$ cat config.mk
export PLATFORM = asap7
export DESIGN_NAME = adder_4bit
export DESIGN_NICKNAME = d
export VERILOG_FILES = /design/src/rtl/adder_4bit.sv
export SDC_FILE = /design/constraint.sdc
export NUM_CORES = 1
export LEC_CHECK = 0
export BUFFER_PORTS_ARGS = -buffer_cell BUFx2_ASAP7_75t_R
export CAP_MARGIN = 10
export CORE_AREA = 2.5 2.5 6.6 6.8
export CORNER = WC
export CTS_CLUSTER_DIAMETER = 30
export DETAILED_ROUTE_END_ITERATION = 6
export DIE_AREA = 0 0 9.1 9.3
export PLACE_DENSITY = 0.54
export REMOVE_ABC_BUFFERS = 1
export SYNTH_ARGS = -nofsm -noshare
export SYNTH_HDL_FRONTEND = slang
export SYNTH_SLANG_ARGS = --single-unit
$ cat constraint.sdc
# times in ps, capacitances in fF
create_clock -name clk -period 730 [get_ports clk]
set_input_delay 219 -clock clk [delete_from_list [all_inputs] [get_ports clk]]
set_output_delay 219 -clock clk [all_outputs]
set_load 3 [all_outputs]
$ cat src/rtl/adder_4bit.sv
// Four-bit ripple-carry adder with combinational and registered results.
// Define ADDER_4BIT_OVF_EN to add the signed-overflow outputs ovf and ovf_q.
module adder_4bit (
  input  logic [3:0] A,
  input  logic [3:0] B,
  output logic [3:0] sum,
  input  logic       cin,
  output logic       cout,
  input  logic       clk,
  input  logic       rst,
  output logic [3:0] sum_q,
  output logic       cout_q
`ifdef ADDER_4BIT_OVF_EN
  ,
  output logic       ovf,
  output logic       ovf_q
`endif
);

  function automatic logic fa_sum(input logic a, input logic b, input logic c);
    return a ^ b ^ c;
  endfunction

  function automatic logic fa_carry(input logic a, input logic b, input logic c);
    return (a & b) | (c & (a ^ b));
  endfunction

  logic [3:0] sum_s;
  logic       cout_s;
`ifdef ADDER_4BIT_OVF_EN
  logic       c3_s;
  logic       ovf_s;
`endif

  // Ripple chain of four full-adder cells, carry flowing from bit 0 to bit 3.
  always_comb begin
    logic c;
    sum_s  = 4'b0000;
    cout_s = 1'b0;
`ifdef ADDER_4BIT_OVF_EN
    c3_s   = 1'b0;
`endif
    c = cin;
    for (int i = 0; i < 4; i++) begin
`ifdef ADDER_4BIT_OVF_EN
      if (i == 3) begin
        c3_s = c;
      end else begin
        c3_s = c3_s;
      end
`endif
      sum_s[i] = fa_sum(A[i], B[i], c);
      c        = fa_carry(A[i], B[i], c);
    end
    cout_s = c;
  end

`ifdef ADDER_4BIT_OVF_EN
  // Signed overflow: carry into the sign bit differs from carry out of it.
  assign ovf_s = c3_s ^ cout_s;
  assign ovf   = ovf_s;
`endif

  assign sum  = sum_s;
  assign cout = cout_s;

  // Pipeline copy of the result; reset wins over capture on the same edge.
  always_ff @(posedge clk) begin
    if (rst) begin
      sum_q  <= 4'b0000;
      cout_q <= 1'b0;
`ifdef ADDER_4BIT_OVF_EN
      ovf_q  <= 1'b0;
`endif
    end else begin
      sum_q  <= sum_s;
      cout_q <= cout_s;
`ifdef ADDER_4BIT_OVF_EN
      ovf_q  <= ovf_s;
`endif
    end
  end

endmodule

==> impl_metrics.csv, run 1 <==
group,metric,value,unit
clocking,cts-root-buf,"BUFx2",
drt,m2Wirelength,17,microns
floorplan,die_area,84.6,sq um
power_and_ir_drop,p_clk_share,26.7,%
drt,wl_m4,24,microns
setup_path,timing.critical_path.from,"cin",
timing,hold_slack,205,ps
setup_path,endpoint_kind,"primary output",
final_layout,fillCellCount,107,
clocking,clk_path_buf_depth,2,
global_route,overflow,0,
final_layout,drive_gt1_share,62.1,%
power_and_ir_drop,internal-power,16.9,uW
drt,routedWlPerCell,1.08,microns
drt,avgViaCountPerCell,3.14,
floorplan,ios,21,
clocking,tritoncts,"built",
power_and_ir_drop,pwr-share-seq,30.4,%
power_and_ir_drop,netSwitchingFraction,32.1,%
drt,detail-route-antenna-nets,0,
synthesis,ys_seq_area_share,38.0,%
timing,worstMarginPinSlew,83.6,ps
clocking,cts_inserted_buffers,3,
status,violations,"setup timing",
synthesis,synth_top_cell_area_share,38.0,%
clocking,clk_pin_slew,18,ps
synthesis,synth_area,3.84,sq um
floorplan,die_y,9.30,microns
place,io_buffers,20,
synthesis,ys_ff_latch,5,
final_layout,nNetsFinal,74,
synthesis,netlist_instances,28,
drt,drt_iter0_drc,1,
power_and_ir_drop,power_density,3550,nW/um^2
timing,finalCritPeriodShare,106,%
setup_path,startpoint_type,"primary input",
synthesis,yosysTopAreaCell,"DFFHQNx1",
power_and_ir_drop,combPwrFrac,42.9,%
timing,finalWorstSetupSlack,-44.3,ps
final_layout,area_growth,84.0,%
global_route,grt_pass1_wl,138,microns
global_route,grt_pass1_vias,316,
timing,setup_viol,2,
global_route,grt_usage,1.52,%
timing,hold_viol,0,
global_route,grt_max_degree,6,
floorplan,core_area,16.4,sq um
synthesis,ys_types,5,
setup_path,arrival,555,ps
timing,relSlewSlack,73.9,%
power_and_ir_drop,power.total,25.0,uW
final_layout,ff_latch_area,1.46,sq um
timing,finalMaxSlewViolations,0,
drt,dr.pass1.iters,4,
synthesis,syn_avg_cell_area,0.137,sq um
final_layout,num_antenna_cells,0,
floorplan,start_util,23.4,%
clocking,htree_num_levels,1,
drt,dr_wl_m3,30,microns
timing,grt_setup_unrepaired,"yes",
setup_path,required,511,ps
power_and_ir_drop,p_sw,8.03,uW
final_layout,multiInputGateArea,1.55,sq um
setup_path,path_max_fanout,2,
worst_hold_path,hold_path_startpoint,"rst",
worst_hold_path,hold_class,"primary input to register",
clocking,cts.sinks,5,
place,hpwl,91.3,microns
drt,finalWirelength,95,microns
drt,drc,0,
floorplan,die_w,9.10,microns
power_and_ir_drop,peakVddDrop,710,uV
timing,fmax,1.29,GHz
clocking,hold_buffers,0,
timing,period_needed,774,ps
floorplan,rows,15,
drt,vias,276,
power_and_ir_drop,p_leak,0.0722,uW
synthesis,ys_warn_count,1,
setup_path,path_class,"primary input to primary output",
synthesis,synth.top_cells.by_area,"DFFHQNx1 38%, FAx1 21%, NOR2x2 19%, INVx1 15%, BUFx12f 6.8%",
final_layout,fin_util,43.0,%
job,cap_violations,0,
place,routabilityCongestion,0.451,
status,outcome,"complete, but fails checks",
[power groups by stage]
| stage | clock [uW] | sequential, uW | combinational (uW) |
|---|---|---|---|
| 3_5_place_dp | 0 | 7.76 | 9.92 |
| 4_1_cts | 6.74 | 7.60 | 10.8 |
| 5_1_grt | 7.01 | 7.64 | 11.3 |
| 2_1_floorplan | 0 | 7.75 | 5.25 |
| 6_report | 6.68 | 7.60 | 10.7 |
| 3_3_place_gp | 0 | 7.76 | 9.85 |
[metal layers]
layer / global-route usage, % / part of all wire (%)
M6: 0 / 0
M3: 1.75 / 32
M7: 0 / 0
M5: 3.15 / 23
M4: 1.59 / 25
M2: 1.53 / 18
[registers in the layout, indices dropped and copies added, names as in the netlist]
| register | flops |
|---|---|
| cout_q | 1 |
| sum_q | 4 |
[cells in the mapped netlist]
cell and number:
DFFHQNx1 5, INVx1 13, NOR2x2 5, BUFx12f 1, FAx1 4
[cell families after synthesis]
family        share of synthesized area (%)
buf+inv                                21.7
simple gates                           19.0
flops                                  38.0
fa+ha+maj                              21.3
[worst max-delay path, cell delays in order]
cell     delay, ps
BUFx12f         20
FAx1            32
INVx1           26
FAx1            34
INVx1           27
FAx1            35
INVx1           27
FAx1            77
INVx1           24
BUFx3           34
[worst paths after layout]
path,depth (start not counted),endpoint,slack (ps)
max,10,sum[3],-44
min,2,sum_q[1],205
[cells in the final DEF (no fill, tap or decap)]
master | synthesis | final
BUFx6f | 0 | 1
DFFHQNx1 | 5 | 5
BUFx4f | 0 | 1
BUFx3 | 0 | 3
FAx1 | 4 | 4
BUFx2 | 0 | 25
INVx1 | 13 | 13
NOR2x2 | 5 | 5
BUFx12f | 1 | 1
[layout make-up]
cell class / instances / area share (%)
sequential: 5 / 20.7
timing repair buffer: 27 / 32.9
tap: 30 / 12.4
clock buffer: 4 / 4.13
multi-input combinational: 9 / 21.9
inverter: 13 / 8.06
[stage by stage]
step	area, sq um	setup slack (ps)	setup TNS (ps)	std cells
3_3_place_gp	6.27	-55.9	-77.9	82
5_1_grt	7.06	-69.6	-95.2	88
3_5_place_dp	6.27	-63.9	-88.1	82
6_report	7.06	-44.3	-53.5	88
4_1_cts	6.97	-62.2	-86.8	87
2_1_floorplan	3.57	-46.8	-46.8	27
[what timing repair did]
action | CTS | global route
pin swaps | 4 | 3
endpoints found under the setup margin | 2 | 3
resized for setup | 11 | 1
setup buffers | 1 | 1
Power figures use the tool's default switching activity.
==> run 2, diff against run 1 <==
--- a/config.mk
+++ b/config.mk
@@ -12,7 +12,9 @@
 export CTS_CLUSTER_DIAMETER = 30
 export DETAILED_ROUTE_END_ITERATION = 6
 export DIE_AREA = 0 0 9.1 9.3
+export MAX_ROUTING_LAYER = M5
 export PLACE_DENSITY = 0.54
+export RECOVER_POWER = 100
 export REMOVE_ABC_BUFFERS = 1
 export SYNTH_ARGS = -nofsm -noshare
 export SYNTH_HDL_FRONTEND = slang
==> run 2 against run 1 <==
Net effect:
- the run still ends with setup timing unresolved
- design area is 3.9% higher
- die area unchanged
- critical path depth unchanged
- maximum frequency hardly changed
- power up 2.2%
- core utilization grew 1.7 points
==> impl_metrics.csv, run 2 (same netlist as run 1, synthesis figures left out) <==
group,metric,value,unit
timing,worstMarginPinSlew,80.0,ps
setup_path,crit_path_cell_trace,"BUFx12f, FAx1, INVx1, FAx1, INVx1, FAx1, INVx1, FAx1, INVx1, BUFx3",
place,routabilityCongestion,0.491,
clocking,tritoncts,"built",
final_layout,final_area,7.33,sq um
floorplan,die_w,9.10,microns
final_layout,regMostFlops,"sum_q",
power_and_ir_drop,combPwrFrac,44.0,%
setup_path,cp.buffers_inverters,6,
final_layout,final_common_cell,"BUFx2",
final_layout,nNetsFinal,76,
timing,period_needed,775,ps
setup_path,startpoint_type,"primary input",
timing,setup_viol,2,
global_route,grt_usage,2.11,%
floorplan,start_util,23.4,%
setup_path,path_class,"primary input to primary output",
floorplan,core_area,16.4,sq um
power_and_ir_drop,power_density,3490,nW/um^2
setup_path,critPathTopFamily,"adder cells",
status,outcome,"complete, but fails checks",
power_and_ir_drop,power.total,25.6,uW
job,cap_violations,0,
setup_path,arrival,556,ps
setup_path,required,511,ps
power_and_ir_drop,netSwitchingFraction,32.0,%
clocking,clk_pin_slew,18,ps
timing,finalMaxSlewViolations,0,
setup_path,timing.critical_path.from,"B[0]",
floorplan,die_area,84.6,sq um
floorplan,rows,15,
power_and_ir_drop,p_leak,0.0774,uW
power_and_ir_drop,pwr-share-seq,29.7,%
place,place_area,6.27,sq um
final_layout,fillCellCount,106,
clocking,cts_inserted_buffers,3,
power_and_ir_drop,p_sw,8.18,uW
timing,hold_viol,0,
setup_path,slowest_delay,78,ps
setup_path,endpoint_kind,"primary output",
global_route,grt_pass1_vias,340,
drt,finalWirelength,101,microns
drt,m2Wirelength,21,microns
drt,dr_wl_m3,31,microns
timing,fin_setup_tns,-50.7,ps
clocking,clk_path_buf_depth,2,
drt,dr.pass1.iters,1,
final_layout,mostFrequentLayoutCells,"28 x BUFx2, 13 x INVx1, 5 x NOR2x2, 5 x DFFHQNx1, 4 x FAx1",
clocking,hold_buffers,0,
global_route,grt_pass1_wl,149,microns
drt,vias,300,
setup_path,cpMaxStageDelayCell,"FAx1",
final_layout,multiInputGateArea,1.55,sq um
final_layout,area_growth,91.2,%
floorplan,die_y,9.30,microns
drt,detail-route-antenna-nets,0,
timing,fmax,1.29,GHz
final_layout,ff_latch_area,1.46,sq um
clocking,cts.sinks,5,
power_and_ir_drop,peakVddDrop,792,uV
worst_hold_path,hold_path_startpoint,"rst",
status,violations,"setup timing",
drt,drc,0,
power_and_ir_drop,internal-power,17.3,uW
timing,relSlewSlack,75.0,%
final_layout,largest_reg_flops,4,
final_layout,reg_top3,"sum_q (4), cout_q (1)",
floorplan,ios,21,
final_layout,drive_gt1_share,63.3,%
timing,grt_setup_unrepaired,"yes",
drt,routedWlPerCell,1.12,microns
place,hpwl,91.5,microns
clocking,cts-root-buf,"BUFx2",
drt,wl_m4,24,microns
clocking,htree_num_levels,1,
timing,finalWorstSetupSlack,-44.8,ps
setup_path,path_max_fanout,2,
final_layout,num_antenna_cells,0,
drt,avgViaCountPerCell,3.33,
timing,finalCritPeriodShare,106,%
place,io_buffers,20,
drt,drt_iter0_drc,0,
global_route,grt_max_degree,6,
worst_hold_path,hold_class,"primary input to register",
global_route,overflow,0,
power_and_ir_drop,p_clk_share,26.3,%
[run 2: metrics by stage]
stage | instances | hold WS (ps) | util (%) | setup slack (ps)
after floorplan | 27 | 210 | - | -46.8
after global placement | 82 | 262 | 38.2 | -59.5
final | 90 | 205 | 44.7 | -44.8
after CTS | 88 | 205 | 42.9 | -59.1
after detailed placement | 82 | 263 | 38.2 | -61.5
after global routing | 90 | 206 | 44.7 | -62.7
[run 2: per-layer routing]
metal	GRT usage (%)	share of wire, %	vias up
M7	-	0	-
M6	-	0	0
M5	3.11	24	0
M4	1.64	24	16
M3	2.04	31	24
M2	1.70	21	135
M1	-	-	125
[run 2: path summary, 6_finish.rpt]
kind                        to  slack (ps)  depth (start not counted)
worst max-delay path    sum[3]         -45                         10
worst min-delay path  sum_q[0]         205                          2
[run 2: power by group through the flow]
stage | clock network [uW] | registers (uW) | logic [uW]
finish | 6.72 | 7.60 | 11.2
global route | 7.01 | 7.63 | 11.9
CTS | 6.84 | 7.60 | 10.9
detailed placement | 0 | 7.76 | 9.92
global placement | 0 | 7.76 | 9.86
floorplan | 0 | 7.75 | 5.25
[run 2: area by class of cell]
class | count | share of cell area (%)
Inverter | 13 | 7.75
Clock buffer | 4 | 3.98
Multi-Input combinational cell | 9 | 21.1
Sequential cell | 5 | 19.9
Tap cell | 30 | 11.9
Timing Repair Buffer | 29 | 35.4
[run 2: repair_timing]
item                                    4_1_cts  5_1_grt
hold endpoints to repair                      0        0
endpoints found under the setup margin        2        3
setup buffers                                 2        2
resized for setup                            11        2
pin swaps                                     4        4
==> run 3, diff against run 2 <==
--- a/config.mk
+++ b/config.mk
@@ -5,6 +5,7 @@
 export SDC_FILE = /design/constraint.sdc
 export NUM_CORES = 1
 export LEC_CHECK = 0
+export ABC_AREA = 0
 export BUFFER_PORTS_ARGS = -buffer_cell BUFx2_ASAP7_75t_R
 export CAP_MARGIN = 10
 export CORE_AREA = 2.5 2.5 6.6 6.8
@@ -13,7 +14,7 @@
 export DETAILED_ROUTE_END_ITERATION = 6
 export DIE_AREA = 0 0 9.1 9.3
 export MAX_ROUTING_LAYER = M5
-export PLACE_DENSITY = 0.54
+export PLACE_DENSITY = 0.53
 export RECOVER_POWER = 100
 export REMOVE_ABC_BUFFERS = 1
 export SYNTH_ARGS = -nofsm -noshare
==> constraint.sdc (replaced) <==
# times in ps, capacitances in fF
create_clock -name clk -period 875 [get_ports clk]
set_input_delay 87.5 -clock clk [delete_from_list [all_inputs] [get_ports clk]]
set_output_delay 87.5 -clock clk [all_outputs]
set_load 3 [all_outputs]
==> run 3 against run 2 <==
Net effect:
- the run now ends clean
- design area shrank 16%
- power shrank 25%
- first-iteration DRC count grew 6
- worst hold slack lost 130 ps
- flip-flop and latch count is the same
- wire length shrank 8.9%
- sequential power shrank 16%
- core utilization shrank 6.9 points
- sequential share of layout area grew 3.6 points
- via count shrank 17%
- final cell count shrank 10%
- global-route usage shrank 0.13 points
==> impl_metrics.csv, run 3 (same netlist as run 1, synthesis figures left out) <==
group,metric,value,unit
clocking,clk_path_buf_depth,2,
global_route,overflow,0,
final_layout,area_growth,61.6,%
power_and_ir_drop,peakVddDrop,441,uV
final_layout,drive_gt1_share,56.9,%
final_layout,regMostFlops,"sum_q",
timing,fmax,1.74,GHz
timing,worstMarginPinSlew,141,ps
final_layout,mostFrequentLayoutCells,"24 x BUFx2, 13 x INVx1, 5 x NOR2x2, 5 x DFFHQNx1, 4 x FAx1",
final_layout,reg_top3,"sum_q (4), cout_q (1)",
clocking,hold_buffers,0,
timing,setup_viol,0,
power_and_ir_drop,power_density,3100,nW/um^2
global_route,grt_pass1_wl,138,microns
floorplan,ios,21,
place,routabilityCongestion,0.487,
setup_path,slowest_delay,122,ps
power_and_ir_drop,p_sw,6.43,uW
floorplan,die_y,9.30,microns
drt,detail-route-antenna-nets,0,
setup_path,cpMaxStageDelayCell,"FAx1",
clocking,cts.sinks,5,
drt,dr.pass1.iters,2,
drt,drc,0,
floorplan,die_area,84.6,sq um
final_layout,final_common_cell,"BUFx2",
place,hpwl,91.1,microns
drt,drt_iter0_drc,6,
timing,grt_setup_unrepaired,"no",
power_and_ir_drop,combPwrFrac,37.7,%
worst_hold_path,hold_class,"primary input to register",
power_and_ir_drop,p_leak,0.0566,uW
setup_path,endpoint_kind,"primary output",
floorplan,rows,15,
power_and_ir_drop,p_clk_share,29.2,%
timing,fin_setup_tns,0,ps
setup_path,path_class,"primary input to primary output",
setup_path,path_max_fanout,2,
power_and_ir_drop,pwr-share-seq,33.0,%
timing,hold_viol,0,
final_layout,fillCellCount,102,
setup_path,arrival,488,ps
place,io_buffers,20,
floorplan,core_area,16.4,sq um
worst_hold_path,hold_path_startpoint,"rst",
drt,vias,250,
final_layout,final_area,6.20,sq um
global_route,grt_max_degree,6,
setup_path,required,788,ps
timing,finalMaxSlewViolations,0,
clocking,cts-root-buf,"BUFx2",
final_layout,largest_reg_flops,4,
global_route,grt_usage,1.98,%
floorplan,die_w,9.10,microns
timing,relSlewSlack,56.1,%
job,cap_violations,0,
clocking,tritoncts,"built",
clocking,post_cts_resized,0,
final_layout,num_antenna_cells,0,
drt,routedWlPerCell,1.14,microns
power_and_ir_drop,internal-power,12.7,uW
floorplan,start_util,23.4,%
setup_path,crit_path_cell_trace,"BUFx2, FAx1, INVx1, FAx1, INVx1, FAx1, INVx1, FAx1, INVx1, BUFx2",
place,place_area,5.90,sq um
power_and_ir_drop,netSwitchingFraction,33.5,%
drt,avgViaCountPerCell,3.09,
drt,finalWirelength,92,microns
setup_path,timing.critical_path.from,"B[0]",
clocking,clk_pin_slew,18,ps
timing,period_needed,576,ps
timing,finalCritPeriodShare,65.8,%
global_route,grt_pass1_vias,302,
clocking,htree_num_levels,1,
clocking,postCtsSetupRepairBufs,0,
clocking,cts_inserted_buffers,3,
setup_path,startpoint_type,"primary input",
final_layout,nNetsFinal,67,
status,outcome,"complete, no violations",
## run 3: cell types whose count changed in the layout (fill, tap and decap cells not counted)
cell / change
BUFx12f: -2
BUFx2: -4
BUFx3: -2
BUFx6f: -1
## run 3: power groups by stage
| stage | clock, uW | sequential [uW] | combinational (uW) |
|---|---|---|---|
| final | 5.61 | 6.35 | 7.25 |
| after global placement | 0 | 6.48 | 7.42 |
| after floorplan | 0 | 6.47 | 4.38 |
| after detailed placement | 0 | 6.49 | 7.45 |
| after CTS | 5.71 | 6.35 | 7.47 |
| after global routing | 5.89 | 6.38 | 7.71 |
## run 3: metal layers
metal,GRT usage [%],wire length [microns],share of wire [%],up-vias
M1,-,-,-,107
M2,1.83,19,21,104
M4,1.39,23,25,15
M3,1.68,25,27,24
M6,-,0,0,0
M5,3.11,23,25,0
M7,-,0,0,-
## run 3: critical path: cells and delay by family
kind                     cells  cell delay [ps]
buffers and inverters        6              178
adder cells (fa/ha/maj)      4              222
## run 3: area by class of cell
type,instances,area [sq um],share of cell area (%)
clock buffers,4,0.292,4.71
inverters,13,0.569,9.18
multi-input cells,9,1.55,24.9
flip-flops and latches,5,1.46,23.5
well taps,30,0.875,14.1
repair buffers,20,1.46,23.5
## run 3: worst paths after layout
path              endpoint  cells past startpoint
setup / recovery    sum[3]                     10
hold / removal    sum_q[0]                      2
## run 3: metrics by stage
stage / cells / total power, uW / hold WS [ps] / worst slack (ps) / utilization (%)
floorplan: 27 / 10.8 / 78.8 / 361 / -
global placement: 77 / 13.9 / 132 / 293 / 36.0
detailed placement: 77 / 13.9 / 132 / 288 / 36.0
CTS: 81 / 19.5 / 74.1 / 288 / 37.8
global route: 81 / 20.0 / 74.4 / 269 / 37.8
finish: 81 / 19.2 / 73.6 / 299 / 37.8
